Note: the PDK is modified. The flow below ran on ASAP7 with modified .lib files, in which the cells' delays, pin capacitances and power were randomly rescaled. The results are therefore not those of the original ASAP7. The other PDK files (.lef, .gds, wire RC) are unchanged.

[src/rtl/lif_pkg.sv]
// Shared helpers and constants for the leaky integrate-and-fire neuron array.
package lif_pkg;

   localparam int RESET_SUB  = 0;
   localparam int RESET_ZERO = 1;

   // Operands are at most w bits wide, so the sum fits one extra bit before clamping to 2^w-1.
   function automatic logic [31:0] sat_add(input logic [31:0] a, input logic [31:0] b,
                                           input int w);
      logic [32:0] sum;
      logic [32:0] max_v;
      sum   = {1'b0, a} + {1'b0, b};
      max_v = (33'd1 << w) - 33'd1;
      return (sum > max_v) ? max_v[31:0] : sum[31:0];
   endfunction

   function automatic logic [31:0] popcount(input logic [63:0] v);
      logic [31:0] c;
      c = '0;
      for (int i = 0; i < 64; i++) begin
         c = c + 32'(v[i]);
      end
      return c;
   endfunction

endpackage

[src/rtl/lif_neuron.sv]
// One leaky integrate-and-fire neuron: saturating membrane register, refractory timer, spike pulse.
module lif_neuron
   import lif_pkg::*;
#(
   parameter int W          = 8,
   parameter int THRESHOLD  = 239,
   parameter int LEAK_SHIFT = 1,
   parameter int REFRACT    = 15,
   parameter int RESET_MODE = RESET_SUB
) (
   input  logic         clk,
   input  logic         rst_n,
   input  logic         en,
   input  logic [W-1:0] cur_i,
   output logic [W-1:0] mem_o,
   output logic         spike_o,
   output logic         fire_o
);

   localparam int TW = (REFRACT > 0) ? $clog2(REFRACT + 1) : 1;

   logic [W-1:0]  u;
   logic [W-1:0]  u_next;
   logic [TW-1:0] timer;
   logic [TW-1:0] timer_next;
   logic          fire;
   logic          spike_q;

   always_comb begin
      fire       = (timer == '0) && (u >= W'(THRESHOLD));
      u_next     = u;
      timer_next = timer;
      if (fire) begin
         // u >= THRESHOLD here, so the subtraction cannot underflow.
         if (RESET_MODE == RESET_ZERO) begin
            u_next = cur_i;
         end else begin
            u_next = W'(sat_add(32'(u - W'(THRESHOLD)), 32'(cur_i), W));
         end
         timer_next = TW'(REFRACT);
      end else begin
         u_next = W'(sat_add(32'(u >> LEAK_SHIFT), 32'(cur_i), W));
         if (timer != '0) begin
            timer_next = timer - TW'(1);
         end
      end
   end

   always_ff @(posedge clk or negedge rst_n) begin
      if (!rst_n) begin
         u       <= '0;
         timer   <= '0;
         spike_q <= 1'b0;
      end else if (en) begin
         u       <= u_next;
         timer   <= timer_next;
         spike_q <= fire;
      end else begin
         spike_q <= 1'b0;
      end
   end

   assign mem_o   = u;
   assign spike_o = spike_q;
   assign fire_o  = fire;

endmodule

[src/rtl/lif_array.sv]
// Array of N independent LIF neurons with a registered per-edge spike population count.
module lif_array
   import lif_pkg::*;
#(
   parameter int N          = 4,
   parameter int W          = 8,
   parameter int THRESHOLD  = 239,
   parameter int LEAK_SHIFT = 1,
   parameter int REFRACT    = 15,
   parameter int RESET_MODE = RESET_SUB,
   localparam int CW        = $clog2(N + 1)
) (
   input  logic           clk,
   input  logic           rst_n,
   input  logic           en,
   input  logic [N*W-1:0] cur_i,
   output logic [N-1:0]   spike_o,
   output logic [N*W-1:0] mem_o,
   output logic [CW-1:0]  spike_cnt_o
);

   logic [N-1:0] fire;

   for (genvar g = 0; g < N; g++) begin : g_neuron
      lif_neuron #(
         .W          (W),
         .THRESHOLD  (THRESHOLD),
         .LEAK_SHIFT (LEAK_SHIFT),
         .REFRACT    (REFRACT),
         .RESET_MODE (RESET_MODE)
      ) u_neuron (
         .clk     (clk),
         .rst_n   (rst_n),
         .en      (en),
         .cur_i   (cur_i[g*W +: W]),
         .mem_o   (mem_o[g*W +: W]),
         .spike_o (spike_o[g]),
         .fire_o  (fire[g])
      );
   end

   // Count is taken from the same fire vector that loads spike_o, so both align on one edge.
   always_ff @(posedge clk or negedge rst_n) begin
      if (!rst_n) begin
         spike_cnt_o <= '0;
      end else if (en) begin
         spike_cnt_o <= CW'(popcount(64'(fire)));
      end else begin
         spike_cnt_o <= '0;
      end
   end

endmodule

[config.mk]
export PLATFORM = asap7
export DESIGN_NAME = lif_array
export DESIGN_NICKNAME = d
export VERILOG_FILES = /design/src/rtl/lif_pkg.sv /design/src/rtl/lif_neuron.sv /design/src/rtl/lif_array.sv
export SDC_FILE = /design/constraint.sdc
export NUM_CORES = 1
export LEC_CHECK = 0
export BUFFER_PORTS_ARGS = -buffer_cell BUFx4_ASAP7_75t_R
export CORE_MARGIN = 2.5
export CORE_UTILIZATION = 60
export CORNER = WC
export DETAILED_ROUTE_END_ITERATION = 6
export HOLD_SLACK_MARGIN = 8.0
export PLACE_DENSITY_LB_ADDON = 0.12
export SLEW_MARGIN = 25
export SYNTH_ARGS = -nofsm -noshare
export SYNTH_HDL_FRONTEND = slang
export SYNTH_HIERARCHICAL = 1
export SYNTH_MINIMUM_KEEP_SIZE = 0
export SYNTH_SLANG_ARGS = --single-unit
export WC_NLDM_LIB_FILES = /design/modified/asap7sc7p5t_AO_RVT_SS_nldm_211120.lib /design/modified/asap7sc7p5t_INVBUF_RVT_SS_nldm_220122.lib /design/modified/asap7sc7p5t_OA_RVT_SS_nldm_211120.lib /design/modified/asap7sc7p5t_SIMPLE_RVT_SS_nldm_211120.lib /design/modified/asap7sc7p5t_SEQ_RVT_SS_nldm_220123.lib
[constraint.sdc]
# times in ps, capacitances in fF
create_clock -name clk -period 2310 [get_ports clk]
set_input_delay 115.5 -clock clk [delete_from_list [all_inputs] [get_ports clk]]
set_output_delay 115.5 -clock clk [all_outputs]
set_load 0.5 [all_outputs]
[asap7_excerpts/config.mk]
# Some lines of asap7/config.mk
# The design's config.mk overrides what is set with ?=.
export DONT_USE_CELLS          = *x1p*_ASAP7* *xp*_ASAP7*
export DONT_USE_CELLS          += SDF* ICG*
export IO_PLACER_H             ?= M4
export IO_PLACER_V             ?= M5
export PLACE_DENSITY ?= 0.60
export MIN_ROUTING_LAYER       ?= M2
export MIN_CLK_ROUTING_LAYER   ?= M4
export MAX_ROUTING_LAYER       ?= M7
[asap7_excerpts/tech.lef]
# Some lines of asap7/lef/asap7_tech_1x_201209.lef
LAYER M1
  TYPE ROUTING ;
  DIRECTION VERTICAL ;
  PITCH 0.036 ;
  WIDTH 0.018 ;
END M1
LAYER M2
  TYPE ROUTING ;
  DIRECTION HORIZONTAL ;
  WIDTH 0.018 ;
  PITCH 0.045 0.036 ;
END M2
LAYER M3
  TYPE ROUTING ;
  DIRECTION VERTICAL ;
  PITCH 0.036 ;
  WIDTH 0.018 ;
END M3
LAYER M4
  TYPE ROUTING ;
  DIRECTION HORIZONTAL ;
  PITCH 0.048 ;
  WIDTH 0.024 ;
END M4
LAYER M5
  TYPE ROUTING ;
  DIRECTION VERTICAL ;
  PITCH 0.048 ;
  WIDTH 0.024 ;
END M5
LAYER M6
  TYPE ROUTING ;
  DIRECTION HORIZONTAL ;
  PITCH 0.064 ;
  WIDTH 0.032 ;
END M6
LAYER M7
  TYPE ROUTING ;
  DIRECTION VERTICAL ;
  PITCH 0.064 ;
  WIDTH 0.032 ;
  TYPE ROUTING ;
  DIRECTION VERTICAL ;
END M7
# Some lines of asap7/lef/asap7sc7p5t_28_R_1x_220121a.lef
SITE asap7sc7p5t
  CLASS CORE ;
  SIZE 0.054 BY 0.270 ;
END asap7sc7p5t
[asap7_excerpts/setRC.tcl]
# Some lines of asap7/setRC.tcl
# kohm/um and fF/um, for estimates until the routed wires are extracted.
set_layer_rc -layer M2 -resistance 4.62311E-02 -capacitance 1.84542E-01
set_layer_rc -layer M3 -resistance 3.63251E-02 -capacitance 1.53955E-01
set_layer_rc -layer M4 -resistance 2.03083E-02 -capacitance 1.89434E-01
set_layer_rc -layer M5 -resistance 1.93005E-02 -capacitance 1.71593E-01
set_layer_rc -layer M6 -resistance 1.18619E-02 -capacitance 1.76146E-01
set_layer_rc -layer M7 -resistance 1.25311E-02 -capacitance 1.47030E-01
set_wire_rc -signal -resistance 3.23151E-02 -capacitance 1.73323E-01
set_wire_rc -clock -resistance 5.13971E-02 -capacitance 1.44549E-01
[asap7_excerpts/modified/cells.lib]
/* modified .lib: these are not the original PDK's values */
/* Excerpt of the modified library that the flow read. It holds, for a selection of cell families,
   the type with the most instances after synthesis of the first run. It also covers part of the
   worst setup path after synthesis of the first run. Some of that path's arcs have their delay
   table, with only the index points near the path's slews and loads. Of an arc's conditions, only
   those that set its delay on the path are kept. Further tables are examples, with their first few
   index points only. Units and nominal conditions, the same in each file, are given once. Other
   cells, attributes and tables are omitted. */
/* /design/modified/asap7sc7p5t_AO_RVT_SS_nldm_211120.lib (modified) */
library (asap7sc7p5t_AO_RVT_SS_nldm_211120) {
  delay_model : table_lookup;
  capacitive_load_unit (1,ff);
  leakage_power_unit : "1pW";
  time_unit : "1ps";
  voltage_unit : "1V";
  input_threshold_pct_fall : 50;
  input_threshold_pct_rise : 50;
  nom_voltage : 0.63;
  output_threshold_pct_fall : 50;
  output_threshold_pct_rise : 50;
  slew_lower_threshold_pct_fall : 10;
  slew_lower_threshold_pct_rise : 10;
  slew_upper_threshold_pct_fall : 90;
  slew_upper_threshold_pct_rise : 90;
  lu_table_template (delay_template_7x7_x1) {
    variable_1 : input_net_transition;
    variable_2 : total_output_net_capacitance;
  }
  cell (AO21x1_ASAP7_75t_R) {
    area : 0.08748;
    leakage_power () {
      value : 2808.2;
    }
    pin (Y) {
      direction : output;
      function : "(A1 * A2) + (B)";
    }
    pin (A1) {
      direction : input;
      capacitance : 0.725453;
      rise_capacitance : 0.725453;
      fall_capacitance : 0.714955;
    }
    pin (A2) {
      direction : input;
      capacitance : 0.744835;
      rise_capacitance : 0.7445;
      fall_capacitance : 0.744835;
    }
    pin (B) {
      direction : input;
      capacitance : 0.746089;
      rise_capacitance : 0.740731;
      fall_capacitance : 0.746089;
    }
  }
  cell (AO21x2_ASAP7_75t_R) {
    area : 0.10206;
    pin (Y) {
      direction : output;
      function : "(A1 * A2) + (B)";
      timing () {
        related_pin : "B";
        timing_sense : positive_unate;
        timing_type : combinational;
        when : "(!A1 * A2)";
        cell_fall (delay_template_7x7_x1) {
          index_1 ("20, 40");
          index_2 ("1.44, 2.88");
          values ( \
            "80.8163, 91.0535", \
            "90.3187, 100.515" \
          );
        }
      }
    }
    pin (A1) {
      direction : input;
      capacitance : 0.726084;
      rise_capacitance : 0.726084;
      fall_capacitance : 0.716314;
    }
    pin (A2) {
      direction : input;
      capacitance : 0.746857;
      rise_capacitance : 0.746857;
      fall_capacitance : 0.746711;
    }
    pin (B) {
      direction : input;
      capacitance : 0.747706;
      rise_capacitance : 0.742413;
      fall_capacitance : 0.747706;
    }
  }
}
/* /design/modified/asap7sc7p5t_INVBUF_RVT_SS_nldm_220122.lib (modified) */
library (asap7sc7p5t_INVBUF_RVT_SS_nldm_211120) {
  lu_table_template (delay_template_7x7_x1) {
    variable_1 : input_net_transition;
    variable_2 : total_output_net_capacitance;
  }
  cell (BUFx2_ASAP7_75t_R) {
    area : 0.0729;
    leakage_power () {
      value : 2413.95;
    }
    pin (Y) {
      direction : output;
      function : "A";
    }
    pin (A) {
      direction : input;
      capacitance : 0.6078;
      rise_capacitance : 0.6078;
      fall_capacitance : 0.60765;
    }
  }
  cell (BUFx6f_ASAP7_75t_R) {
    area : 0.1458;
    pin (Y) {
      direction : output;
      function : "A";
      timing () {
        related_pin : "A";
        timing_sense : positive_unate;
        timing_type : combinational;
        cell_rise (delay_template_7x7_x1) {
          index_1 ("20, 40, 80");
          index_2 ("2.88, 5.76, 11.52");
          values ( \
            "29.2211, 33.4281, 40.8913", \
            "36.6008, 40.781, 48.3517", \
            "46.9988, 51.3968, 59.0751" \
          );
        }
      }
    }
    pin (A) {
      direction : input;
      capacitance : 1.34309;
      rise_capacitance : 1.34309;
      fall_capacitance : 1.34162;
    }
  }
  cell (INVx1_ASAP7_75t_R) {
    area : 0.04374;
    leakage_power () {
      value : 1089.02;
    }
    pin (Y) {
      direction : output;
      function : "!A";
      timing () {
        related_pin : "A";
        timing_sense : negative_unate;
        timing_type : combinational;
        cell_fall (delay_template_7x7_x1) {
          index_1 ("20, 40, 80");
          index_2 ("1.44, 2.88");
          values ( \
            "18.9895, 26.6846", \
            "25.8869, 35.1166", \
            "35.4804, 48.4306" \
          );
        }
      }
    }
    pin (A) {
      direction : input;
      capacitance : 0.61928;
      rise_capacitance : 0.61928;
      fall_capacitance : 0.61858;
    }
  }
}
/* /design/modified/asap7sc7p5t_OA_RVT_SS_nldm_211120.lib (modified) */
library (asap7sc7p5t_OA_RVT_SS_nldm_211120) {
  lu_table_template (delay_template_7x7_x1) {
    variable_1 : input_net_transition;
    variable_2 : total_output_net_capacitance;
  }
  power_lut_template (power_template_7x7_x1) {
    variable_1 : input_transition_time;
    variable_2 : total_output_net_capacitance;
  }
  cell (OA211x2_ASAP7_75t_R) {
    area : 0.11664;
    pin (Y) {
      direction : output;
      function : "(A1 * B * C) + (A2 * B * C)";
      timing () {
        related_pin : "A2";
        timing_sense : positive_unate;
        timing_type : combinational;
        cell_fall (delay_template_7x7_x1) {
          index_1 ("40, 80");
          index_2 ("1.44, 2.88");
          values ( \
            "77.4721, 85.586", \
            "93.8247, 101.918" \
          );
        }
      }
    }
    pin (A1) {
      direction : input;
      capacitance : 0.533971;
      rise_capacitance : 0.531064;
      fall_capacitance : 0.533971;
    }
    pin (A2) {
      direction : input;
      capacitance : 0.568056;
      rise_capacitance : 0.568056;
      fall_capacitance : 0.567525;
    }
    pin (B) {
      direction : input;
      capacitance : 0.430632;
      rise_capacitance : 0.430632;
      fall_capacitance : 0.424723;
    }
    pin (C) {
      direction : input;
      capacitance : 0.442684;
      rise_capacitance : 0.442684;
      fall_capacitance : 0.434557;
    }
  }
  cell (OA21x2_ASAP7_75t_R) {
    area : 0.10206;
    leakage_power () {
      value : 2870.03;
    }
    pin (Y) {
      direction : output;
      function : "(A1 * B) + (A2 * B)";
      internal_power () {
        related_pin : "B";
        when : "(!A1 * A2)";
        rise_power (power_template_7x7_x1) {
          index_1 ("5, 10");
          index_2 ("1.44, 2.88, 5.76");
          values ( \
            "0.211987, 0.2213, 0.229976", \
            "0.209021, 0.218005, 0.226831" \
          );
        }
      }
    }
    pin (A1) {
      direction : input;
      capacitance : 0.605346;
      rise_capacitance : 0.599831;
      fall_capacitance : 0.605346;
    }
    pin (A2) {
      direction : input;
      capacitance : 0.64065;
      rise_capacitance : 0.64065;
      fall_capacitance : 0.639731;
    }
    pin (B) {
      direction : input;
      capacitance : 0.627297;
      rise_capacitance : 0.627297;
      fall_capacitance : 0.620145;
    }
  }
}
/* /design/modified/asap7sc7p5t_SIMPLE_RVT_SS_nldm_211120.lib (modified) */
library (asap7sc7p5t_SIMPLE_RVT_SS_nldm_211120) {
  lu_table_template (delay_template_7x7_x1) {
    variable_1 : input_net_transition;
    variable_2 : total_output_net_capacitance;
  }
  power_lut_template (power_template_7x7_x1) {
    variable_1 : input_transition_time;
    variable_2 : total_output_net_capacitance;
  }
  cell (AND3x1_ASAP7_75t_R) {
    area : 0.08748;
    leakage_power () {
      value : 2035.53;
    }
    pin (Y) {
      direction : output;
      function : "(A * B * C)";
      timing () {
        related_pin : "A";
        timing_sense : positive_unate;
        timing_type : combinational;
        cell_rise (delay_template_7x7_x1) {
          index_1 ("5, 10, 20");
          index_2 ("0.72, 1.44");
          values ( \
            "56.9589, 67.3205", \
            "59.1089, 69.4095", \
            "64.0372, 74.3681" \
          );
        }
      }
    }
    pin (A) {
      direction : input;
      capacitance : 0.707782;
      rise_capacitance : 0.705689;
      fall_capacitance : 0.707782;
    }
    pin (B) {
      direction : input;
      capacitance : 0.659362;
      rise_capacitance : 0.659362;
      fall_capacitance : 0.647559;
    }
    pin (C) {
      direction : input;
      capacitance : 0.658342;
      rise_capacitance : 0.658342;
      fall_capacitance : 0.64426;
    }
  }
  cell (FAx1_ASAP7_75t_R) {
    area : 0.20412;
    leakage_power () {
      value : 2931.55;
    }
    pin (CON) {
      direction : output;
      function : "(!A * !B) + (!A * !CI) + (!B * !CI)";
    }
    pin (SN) {
      direction : output;
      function : "(A * B * !CI) + (A * !B * CI) + (!A * B * CI) + (!A * !B * !CI)";
    }
    pin (A) {
      direction : input;
      capacitance : 2.11859;
      rise_capacitance : 2.11859;
      fall_capacitance : 2.11443;
    }
    pin (B) {
      direction : input;
      capacitance : 2.31811;
      rise_capacitance : 2.31683;
      fall_capacitance : 2.31811;
    }
    pin (CI) {
      direction : input;
      capacitance : 1.75909;
      rise_capacitance : 1.75329;
      fall_capacitance : 1.75909;
    }
  }
  cell (MAJx2_ASAP7_75t_R) {
    area : 0.13122;
    pin (Y) {
      direction : output;
      function : "(A * B) + (A * C) + (B * C)";
      timing () {
        related_pin : "C";
        timing_sense : positive_unate;
        timing_type : combinational;
        when : "(A * !B)";
        cell_rise (delay_template_7x7_x1) {
          index_1 ("40, 80, 160");
          index_2 ("1.44, 2.88");
          values ( \
            "78.5908, 89.3351", \
            "94.4369, 105.495", \
            "117.4, 129.05" \
          );
        }
      }
    }
    pin (A) {
      direction : input;
      capacitance : 0.700409;
      rise_capacitance : 0.700048;
      fall_capacitance : 0.700409;
    }
    pin (B) {
      direction : input;
      capacitance : 1.31825;
      rise_capacitance : 1.30767;
      fall_capacitance : 1.31825;
    }
    pin (C) {
      direction : input;
      capacitance : 1.1121;
      rise_capacitance : 1.1121;
      fall_capacitance : 1.10995;
    }
  }
  cell (NAND2x1_ASAP7_75t_R) {
    area : 0.08748;
    leakage_power () {
      value : 1162.69;
    }
    pin (Y) {
      direction : output;
      function : "(!A) + (!B)";
      timing () {
        related_pin : "A";
        timing_sense : negative_unate;
        timing_type : combinational;
        cell_rise (delay_template_7x7_x1) {
          index_1 ("20, 40, 80");
          index_2 ("0.72, 1.44, 2.88, 5.76");
          values ( \
            "30.6865, 37.9324, 52.1432, 80.2334", \
            "40.8414, 49.1398, 63.5973, 91.1327", \
            "55.144, 66.47, 85.0482, 114.288" \
          );
        }
      }
    }
    pin (A) {
      direction : input;
      capacitance : 1.06363;
      rise_capacitance : 1.06363;
      fall_capacitance : 1.02628;
    }
    pin (B) {
      direction : input;
      capacitance : 1.06311;
      rise_capacitance : 1.063;
      fall_capacitance : 1.06311;
    }
  }
  cell (NOR2x1_ASAP7_75t_R) {
    area : 0.08748;
    leakage_power () {
      value : 2109.95;
    }
    pin (Y) {
      direction : output;
      function : "(!A * !B)";
      timing () {
        related_pin : "A";
        timing_sense : negative_unate;
        timing_type : combinational;
        cell_rise (delay_template_7x7_x1) {
          index_1 ("5, 10, 20");
          index_2 ("0.72, 1.44, 2.88");
          values ( \
            "15.6181, 20.8262, 31.1287", \
            "17.446, 22.6928, 33.0376", \
            "20.6105, 25.8964, 36.3042" \
          );
        }
      }
    }
    pin (A) {
      direction : input;
      capacitance : 1.04363;
      rise_capacitance : 1.01353;
      fall_capacitance : 1.04363;
    }
    pin (B) {
      direction : input;
      capacitance : 1.06078;
      rise_capacitance : 1.06078;
      fall_capacitance : 1.05886;
    }
  }
  cell (OR3x1_ASAP7_75t_R) {
    area : 0.08748;
    leakage_power () {
      value : 1574.28;
    }
    pin (Y) {
      direction : output;
      function : "(A) + (B) + (C)";
      timing () {
        related_pin : "A";
        timing_sense : positive_unate;
        timing_type : combinational;
        cell_rise (delay_template_7x7_x1) {
          index_1 ("5, 10");
          index_2 ("0.72, 1.44");
          values ( \
            "34.6514, 43.4299", \
            "37.7928, 46.6144" \
          );
        }
      }
    }
    pin (A) {
      direction : input;
      capacitance : 0.637048;
      rise_capacitance : 0.637048;
      fall_capacitance : 0.636189;
    }
    pin (B) {
      direction : input;
      capacitance : 0.592647;
      rise_capacitance : 0.584998;
      fall_capacitance : 0.592647;
    }
    pin (C) {
      direction : input;
      capacitance : 0.593252;
      rise_capacitance : 0.582888;
      fall_capacitance : 0.593252;
    }
  }
  cell (TIEHIx1_ASAP7_75t_R) {
    area : 0.04374;
    leakage_power () {
      value : 1.13981;
    }
    pin (H) {
      direction : output;
      function : "1";
    }
  }
  cell (XNOR2x2_ASAP7_75t_R) {
    area : 0.16038;
    leakage_power () {
      value : 3378.36;
    }
    pin (Y) {
      direction : output;
      function : "(A * B) + (!A * !B)";
      timing () {
        related_pin : "A";
        timing_sense : positive_unate;
        timing_type : combinational;
        when : "B";
        cell_rise (delay_template_7x7_x1) {
          index_1 ("5, 10");
          index_2 ("1.44, 2.88, 5.76");
          values ( \
            "35.7707, 42.3723, 53.7785", \
            "37.2553, 43.8591, 55.2665" \
          );
        }
      }
      internal_power () {
        related_pin : "B";
        when : "!A";
        rise_power (power_template_7x7_x1) {
          index_1 ("5, 10, 20");
          index_2 ("1.44, 2.88");
          values ( \
            "0.595881, 0.604382", \
            "0.590428, 0.598751", \
            "0.58505, 0.593421" \
          );
        }
      }
    }
    pin (A) {
      direction : input;
      capacitance : 1.04654;
      rise_capacitance : 1.0456;
      fall_capacitance : 1.04654;
    }
    pin (B) {
      direction : input;
      capacitance : 0.996198;
      rise_capacitance : 0.996198;
      fall_capacitance : 0.897432;
    }
  }
}
/* /design/modified/asap7sc7p5t_SEQ_RVT_SS_nldm_220123.lib (modified) */
library (asap7sc7p5t_SEQ_RVT_SS_nldm_220123) {
  lu_table_template (delay_template_7x7) {
    variable_1 : input_net_transition;
    variable_2 : total_output_net_capacitance;
  }
  power_lut_template (passive_power_template_7x1) {
    variable_1 : input_transition_time;
  }
  cell (DFFASRHQNx1_ASAP7_75t_R) {
    area : 0.37908;
    leakage_power () {
      value : 6206.8;
    }
    pin (QN) {
      direction : output;
      function : "IQN";
      timing () {
        related_pin : "CLK";
        timing_sense : non_unate;
        timing_type : rising_edge;
        cell_rise (delay_template_7x7) {
          index_1 ("5, 10, 20");
          index_2 ("0.72, 1.44");
          values ( \
            "99.5427, 110.275", \
            "101.974, 112.726", \
            "106.882, 117.645" \
          );
        }
      }
    }
    pin (CLK) {
      direction : input;
      capacitance : 0.525118;
      rise_capacitance : 0.525118;
      fall_capacitance : 0.524409;
      internal_power () {
        when : "(!D * !RESETN * !SETN * !QN)";
        rise_power (passive_power_template_7x1) {
          index_1 ("5, 10, 20");
          values ( \
            "0.246231, 0.244407, 0.241519" \
          );
        }
      }
    }
    pin (D) {
      direction : input;
      capacitance : 0.638651;
      rise_capacitance : 0.638651;
      fall_capacitance : 0.631249;
    }
    pin (RESETN) {
      direction : input;
      capacitance : 0.85187;
      rise_capacitance : 0.85187;
      fall_capacitance : 0.84829;
    }
    pin (SETN) {
      direction : input;
      capacitance : 1.24196;
      rise_capacitance : 1.24196;
      fall_capacitance : 1.24134;
    }
    ff (IQN,IQNN) {
      clear : "!SETN";
      clocked_on : "CLK";
      next_state : "!D";
      preset : "!RESETN";
    }
  }
}
(results with the modified .lib)
The excerpt's cells in the synthesized netlist of the first run.
Cells by type: XNOR2x2 (count 92, area 14.755 µm²); INVx1 (count 82, area 3.587 µm²); OA21x2 (count 60, area 6.124 µm²); DFFASRHQNx1 (count 55, area 20.849 µm²); NAND2x1 (count 40, area 3.499 µm²); AO21x1 (count 36, area 3.149 µm²); OR3x1 (count 36, area 3.149 µm²); FAx1 (count 21, area 4.287 µm²); MAJx2 (count 20, area 2.624 µm²); OA211x2 (count 20, area 2.333 µm²); AND3x1 (count 20, area 1.750 µm²); NOR2x1 (count 20, area 1.750 µm²); BUFx2 (count 20, area 1.458 µm²); BUFx6f (count 8, area 1.166 µm²); AO21x2 (count 8, area 0.816 µm²); TIEHIx1 (count 5, area 0.219 µm²); types not in the excerpt (19) (count 142, area 17.511 µm²); all cells (count 685, area 89.025 µm²).

Cell delays on the worst setup path before layout of the first run. Ideal clock, no wire load.

Path kind: register to register. Launch clock arrival: 0.0 ps.

Arc by arc: DFFASRHQNx1 (pins CLK to QN, edges rise to rise, input slew 0.0 ps, output load 1.34 fF, cell delay 106.4 ps); BUFx6f (pins A to Y, edges rise to rise, input slew 52.8 ps, output load 6.02 fF, cell delay 44.5 ps); INVx1 (pins A to Y, edges rise to fall, input slew 24.3 ps, output load 2.57 fF, cell delay 26.8 ps); NAND2x1 (pins A to Y, edges fall to rise, input slew 33.2 ps, output load 2.87 fF, cell delay 59.6 ps); MAJx2 (pins C to Y, edges rise to rise, input slew 81.0 ps, output load 1.11 fF, cell delay 92.2 ps); MAJx2 (pins C to Y, edges rise to rise, input slew 42.7 ps, output load 2.87 fF, cell delay 90.3 ps); MAJx2 (pins C to Y, edges rise to rise, input slew 57.9 ps, output load 1.50 fF, cell delay 86.1 ps); AOI21x1 (pins B to Y, edges rise to fall, input slew 41.3 ps, output load 0.75 fF, cell delay 37.5 ps); AO21x1 (pins B to Y, edges fall to fall, input slew 66.8 ps, output load 1.76 fF, cell delay 97.6 ps); FAx1 (pins CI to CON, edges fall to rise, input slew 51.9 ps, output load 1.75 fF, cell delay 101.9 ps); FAx1 (pins CI to CON, edges rise to fall, input slew 161.5 ps, output load 1.34 fF, cell delay 121.3 ps); AO21x2 (pins A2 to Y, edges fall to fall, input slew 141.5 ps, output load 4.85 fF, cell delay 151.3 ps); OA211x2 (pins A2 to Y, edges fall to fall, input slew 72.8 ps, output load 0.64 fF, cell delay 86.4 ps); OA21x2 (pins A2 to Y, edges fall to fall, input slew 27.2 ps, output load 0.75 fF, cell delay 53.1 ps); AO21x2 (pins B to Y, edges fall to fall, input slew 21.5 ps, output load 0.63 fF, cell delay 75.8 ps).

Data arrival time: 1230.8 ps. Data required time: 2290.2 ps. Slack: 1059.5 ps.

(results with the modified .lib)
==> impl_metrics.yaml, run 1 <==
sta:
  skew_ps: 8.25
  tightest_slew_ps: 225
  slew_headroom_pct: 29.7
  finalHoldViolCount: 0
  setup_viol: 0
  rsz0062_at_grt: "false"
  max_freq_mhz: 715
  tns_ps: 0
  post-route-period-util_pct: 60.6
  slew_viol_final: 0
  period_minus_slack_ps: 1399
run:
  cap_violations: 0
yosys:
  ys_ff_latch: 55
  syn_area_per_cell_um2: 0.130
  synthArstFlopShare_pct: 100
  yosysWarnings: 36
  netlist_instances: 685
  synth_area_um2: 89.0
  synthTopCellsByArea: "DFFASRHQNx1 23%, XNOR2x2 17%, OA21x2 6.9%"
  ys.flop_type: "DFFASRHQNx1"
  yosysTopAreaCellShare_pct: 23.4
  ys_seq_area_share_pct: 23.4
  yosysTopAreaCell: "DFFASRHQNx1"
  synth_cell_types: 35
critical_path:
  crit_path_cell_trace: "INVx1 > NAND2x1 > MAJx2 > MAJx2 > MAJx2 > AOI21x1 > AO21x1 > FAx1 > FAx1 > AO21x2 > OA211x2 > OA21x2 > AO21x2"
  arrival_ps: 1508
  cp-end-kind: "register"
  start_kind: "register"
  critPathMaxFanout: 8
  cp_slowest_cell: "DFFASRHQNx1"
  r2r_setup_slack_ps: 911
  startpoint: "g_neuron[3].u_neuron/mem_o[1]$_DFFE_PN0P_"
  crit_path_frequent_cell: "MAJx2"
  critical_path_class: "reg -> reg"
  slowest_delay_ps: 192
  crit_path_end: "g_neuron[3].u_neuron/mem_o[0]$_DFFE_PN0P_"
  critPathRequiredTime_ps: 2419
  r2r_end: "g_neuron[3].u_neuron/mem_o[0]$_DFFE_PN0P_"
  rr_startpoint: "g_neuron[3].u_neuron/mem_o[1]$_DFFE_PN0P_"
  r2r_cells: 13
grt:
  m3_usage_pct: 14.6
  grt_first_pass_wirelength_mm: 2.91
  grt_use_m2_pct: 16.6
  grt_max_degree: 32
  grtUsagem4_pct: 1.73
  grt_usage_pct: 7.16
  top_usage_layer: "M2"
  grt_pass1_vias: 6052
  grt.overflow.total: 0
outcome:
  outcome: "complete, no violations"
drt:
  drcViolationCount: 0
  drtIter0Drc: 184
  firstDrtPassIters: 3
  wl_mm: 1.78
  vias: 6577
  drt-vias-per-instance: 7.49
  drt-wirelength-per-cell_um: 2.02
  ant_nets: 0
clocking:
  ctsLongestPathBuffers: 2
  cts-root-buf: "BUFx4"
  clkTransAtPathRegs_ps: 59
  cts_sinks: 55
  cts.htree.levels: 2
  cts_tree: "built"
  insertion_delay_ps: 105
  cts_buffers: 5
  cts_resized: 0
cells_and_area:
  drive_above_1_share_pct: 44.6
  layout.cells.non_filler: 878
  syn_to_final_growth_pct: 12.2
  nFillCells: 786
  layout_common_cells: "92 x XNOR2x2, 82 x INVx1, 78 x BUFx4, 60 x OA21x2"
  layout_commonest_cell: "XNOR2x2"
  n_antenna_cell: 0
  fin_nets: 845
power_and_ir_drop:
  vdd_ir_drop_max_mv: 0.718
  power_per_cell_area_nw_per_um2: 3100
  leakage_nw: 1290
place:
  dp_cells: 869
  hpwl_mm: 1.45
  gp_congestion: 0.536
  io_buffers: 73
floorplan:
  die_w_um: 17.2
  io_pins: 74
  start_util_pct: 62.0
  rows: 44
  die_h_um: 17.2
  dieArea_um2: 295
  core_area_um2: 144
worst_hold_path:
  hold_path.class: "in -> async"
Yosys cell counts, types with 21 or more instances:
master	n
OA21x2	60
NAND2x1	40
AO21x1	36
XNOR2x2	92
DFFASRHQNx1	55
INVx1	82
OR3x1	36
FAx1	21
logic make-up (layout without fill, tap and decap cells):
group	after synthesis	in the layout	share of synthesized area, %
adders and majority gates	41	41	7.76
AOI/OAI and AO/OA	204	204	26.4
other	5	55	0.246
and+or+nand+nor	164	164	16.7
buffers and inverters	118	173	7.83
DFF	55	55	23.4
xor gates and xnor gates	98	98	17.7
sequential cells by signal, indices dropped and copies added, names as in the netlist:
name                       cells
g_neuron.u_neuron/spike_o      4
g_neuron.u_neuron/mem_o       32
g_neuron.u_neuron/timer       16
spike_cnt_o                    3
per-stage QoR:
step | utilization [%] | area [um^2] | setup slack [ps] | hold slack, ps | power [mW]
final | 69.5 | 99.9 | 911 | 33.9 | 0.310
after global routing | 69.5 | 99.9 | 875 | 30.6 | 0.320
after CTS | 69.5 | 99.9 | 918 | 34.2 | 0.310
after detailed placement | 68.7 | 98.8 | 920 | 142 | 0.296
after global placement | 68.5 | 98.5 | 954 | 141 | 0.294
after floorplan | - | 91.2 | 1059 | 78.2 | 0.271
final cells by class:
type | instances | area (um^2) | share of cell area [%]
Multi-Input combinational cell | 507 | 61.0 | 61.1
Sequential cell | 55 | 20.8 | 20.9
Timing Repair Buffer | 79 | 8.03 | 8.04
Inverter | 86 | 3.99 | 4.00
Tap cell | 88 | 2.57 | 2.57
Tie cell | 55 | 2.41 | 2.41
Clock buffer | 6 | 0.583 | 0.584
Clock inverter | 2 | 0.437 | 0.438
repair_timing:
item                                   CTS  global route
setup buffers                            0             0
endpoints found under the hold margin    2             0
hold buffers                             1             0
critical path: cells and delay by family, from the launching register on:
| family | cells | cell delay, ps |
|---|---|---|
| AOI/OAI and AO/OA | 6 | 528 |
| adders and majority gates | 5 | 528 |
| buffers and inverters | 1 | 68 |
| DFF | 1 | 192 |
| and+or+nand+nor | 1 | 85 |
power breakdown:
| part | internal, mW | switching (mW) | total, mW | leakage [nW] |
|---|---|---|---|---|
| Clock | 0.00524 | 0.00873 | 0.0140 | 17.6 |
| Combinational | 0.152 | 0.0832 | 0.236 | 1060 |
| Sequential | 0.0399 | 0.0196 | 0.0598 | 211 |
| Total | 0.197 | 0.111 | 0.310 | 1290 |
worst min-delay path by stage:
stage	from	to	slack, ps	depth (start not counted)
5_1_grt	rst_n	g_neuron[1].u_neuron/mem_o[3]$_DFFE_PN0P_	31	2
3_3_place_gp	rst_n	g_neuron[1].u_neuron/mem_o[3]$_DFFE_PN0P_	141	1
6_report	rst_n	g_neuron[1].u_neuron/mem_o[3]$_DFFE_PN0P_	34	2
4_1_cts	rst_n	g_neuron[1].u_neuron/mem_o[3]$_DFFE_PN0P_	34	2
3_5_place_dp	rst_n	g_neuron[1].u_neuron/mem_o[3]$_DFFE_PN0P_	142	1
2_1_floorplan	rst_n	g_neuron[0].u_neuron/mem_o[0]$_DFFE_PN0P_	78	0
layer usage:
metal | routed length, um | share of wire, %
M4 | 177 | 10
M7 | 0 | 0
M3 | 891 | 50
M5 | 41 | 2.3
M2 | 665 | 37
M6 | 0 | 0
Note: power is estimated with default switching activity, not from simulation.
==> run 2: changes to the inputs <==
==> constraint.sdc (replaced) <==
# times in ps, capacitances in fF
create_clock -name clk -period 1325 [get_ports clk]
set_input_delay 66.25 -clock clk [delete_from_list [all_inputs] [get_ports clk]]
set_output_delay 66.25 -clock clk [all_outputs]
set_load 0.5 [all_outputs]
(results with the modified .lib)
==> run 2 against run 1 <==
Net effect:
- worst hold slack lost 8.9 ps
- setup slack worse by 880 ps
- utilization up 1.7 points
- sequential share of layout area shrank 0.49 points
- total power increased by 79%
- non-clock buffer count is 24 higher
- global-route usage hardly changed
- critical path depth is the same
- cell count up 2.7%
- count of clock-buffer cells in the layout is the same
- via count up 1.6%
- sequential power rose by 51%
- critical endpoint unchanged
- highest routed layer unchanged
==> impl_metrics.yaml, run 2 (synthesis results as in run 1) <==
drt:
  wl_m2_um: 677
  m3_length_um: 897
  drtIter0Drc: 128
  ant_nets: 0
  firstDrtPassIters: 3
  drt-vias-per-instance: 7.41
  drt-wirelength-per-cell_um: 1.99
  drcViolationCount: 0
  wl_mm: 1.79
  vias: 6683
  wl_m4_um: 176
sta:
  max_freq_mhz: 774
  rsz0062_at_grt: "false"
  tns_ps: 0
  tightest_slew_ps: 212
  slew_headroom_pct: 33.9
  post-route-period-util_pct: 97.5
  finalHoldViolCount: 0
  period_minus_slack_ps: 1291
  slew_viol_final: 0
  setup_viol: 0
  skew_ps: 9.32
place:
  io_buffers: 73
  gp_congestion: 0.542
  dp_cells: 891
  hpwl_mm: 1.46
critical_path:
  critical_path_class: "reg -> reg"
  rr_startpoint: "g_neuron[3].u_neuron/mem_o[1]$_DFFE_PN0P_"
  r2r_end: "g_neuron[3].u_neuron/mem_o[0]$_DFFE_PN0P_"
  r2r_setup_slack_ps: 34
  critPathMaxFanout: 8
  cp-end-kind: "register"
  critPathRequiredTime_ps: 1435
  start_kind: "register"
  startpoint: "g_neuron[3].u_neuron/mem_o[1]$_DFFE_PN0P_"
  arrival_ps: 1402
  r2r_cells: 13
clocking:
  cts.htree.levels: 2
  insertion_delay_ps: 107
  cts_sinks: 55
  ctsLongestPathBuffers: 2
  clkTransAtPathRegs_ps: 65
  cts_setup_buffers: 0
  cts_tree: "built"
  cts_resized: 0
  cts-root-buf: "BUFx4"
  cts_buffers: 5
cells_and_area:
  n_antenna_cell: 0
  layout_common_cells: "92 x XNOR2x2, 82 x INVx1, 78 x BUFx4, 60 x OA21x2"
  fin_nets: 869
  layout.cells.non_filler: 902
  layout_commonest_cell: "XNOR2x2"
  multi_input_area_um2: 61.0
  largest_register_ffs: 32
  drive_above_1_share_pct: 46.2
  ff_latch_area_um2: 20.8
  syn_to_final_growth_pct: 14.9
  nFillCells: 728
grt:
  grt_pass1_vias: 6130
  grt.overflow.total: 0
  grt_max_degree: 37
  grt_first_pass_wirelength_mm: 2.91
  grt_usage_pct: 7.14
floorplan:
  io_pins: 74
  dieArea_um2: 295
  rows: 44
  die_w_um: 17.2
  die_h_um: 17.2
  core_area_um2: 144
  start_util_pct: 62.0
power_and_ir_drop:
  clock_power_share_pct: 6.0
  p_int_mw: 0.355
  p_total_mw: 0.554
  power_per_cell_area_nw_per_um2: 5410
  power_frac_comb_pct: 77.8
  leakage_nw: 1330
  switching_share_pct: 35.6
  pwr-share-seq_pct: 16.3
  vdd_ir_drop_max_mv: 1.34
  p_switching_mw: 0.197
worst_hold_path:
  hold_path.class: "in -> async"
run:
  cap_violations: 0
outcome:
  outcome: "complete, no violations"
==> run 2: cell count changes in the layout (fill, tap and decap cells not counted), sizes merged <==
cell,change
BUF,+24
CKINVDC,+1
INV,-1
==> run 2: worst max-delay path by stage <==
stage,end,depth (start not counted)
4_1_cts,g_neuron[0].u_neuron/mem_o[0]$_DFFE_PN0P_,13
3_5_place_dp,g_neuron[2].u_neuron/mem_o[0]$_DFFE_PN0P_,13
2_1_floorplan,g_neuron[0].u_neuron/mem_o[0]$_DFFE_PN0P_,14
5_1_grt,g_neuron[2].u_neuron/mem_o[0]$_DFFE_PN0P_,13
3_3_place_gp,g_neuron[0].u_neuron/mem_o[0]$_DFFE_PN0P_,13
6_report,g_neuron[3].u_neuron/mem_o[0]$_DFFE_PN0P_,13
==> run 2: cell type report <==
type	count	area share (%)
multi-input combinational	507	59.6
sequential	55	20.4
timing repair buffer	103	9.58
inverter	86	3.91
tap	88	2.51
tie	55	2.35
clock buffer	6	0.927
clock inverter	2	0.684
==> run 2: layer usage <==
| metal | vias up | part of all wire (%) | GRT usage (%) |
|---|---|---|---|
| M2 | 3702 | 38 | 16.4 |
| M1 | 2496 | - | - |
| M4 | 42 | 9.8 | 1.59 |
| M7 | - | 0 | 0 |
| M5 | 0 | 2.2 | 1.40 |
| M6 | 0 | 0 | 0 |
| M3 | 443 | 50 | 14.9 |
==> run 2: critical path: stages, from the launching register on <==
cell and delay (ps):
DFFASRHQNx1 133, INVx1 42, NAND2x1 73, MAJx2 99
MAJx2 93, MAJx2 90, AOI21x1 39, AO21x1 100
FAx1 113, FAx1 122, AO21x2 166, OA211x2 92
OA21x2 55, AO21x2 77
==> run 2: per-stage QoR <==
step | worst slack (ps) | hold slack, ps | util [%] | cell area [um^2]
global route | 1.05 | 24.1 | 71.2 | 102
CTS | 39.5 | 24.9 | 71.1 | 102
floorplan | 74.5 | 29.0 | - | 91.2
global placement | 62.4 | 92.0 | 69.6 | 100
detailed placement | 46.7 | 92.7 | 69.8 | 100
finish | 33.5 | 25.0 | 71.2 | 102
==> run 2: power groups by stage <==
stage | Sequential, mW | Clock, mW | Combinational, mW
floorplan | 0.0904 | 0 | 0.381
global placement | 0.0908 | 0 | 0.426
detailed placement | 0.0912 | 0 | 0.430
CTS | 0.0898 | 0.0330 | 0.431
global route | 0.0912 | 0.0343 | 0.446
finish | 0.0900 | 0.0330 | 0.431
==> run 2: timing repair <==
action                                 4_1_cts  5_1_grt
endpoints found under the hold margin       27        0
setup endpoints to repair                    0        3
hold buffers                                 3        0
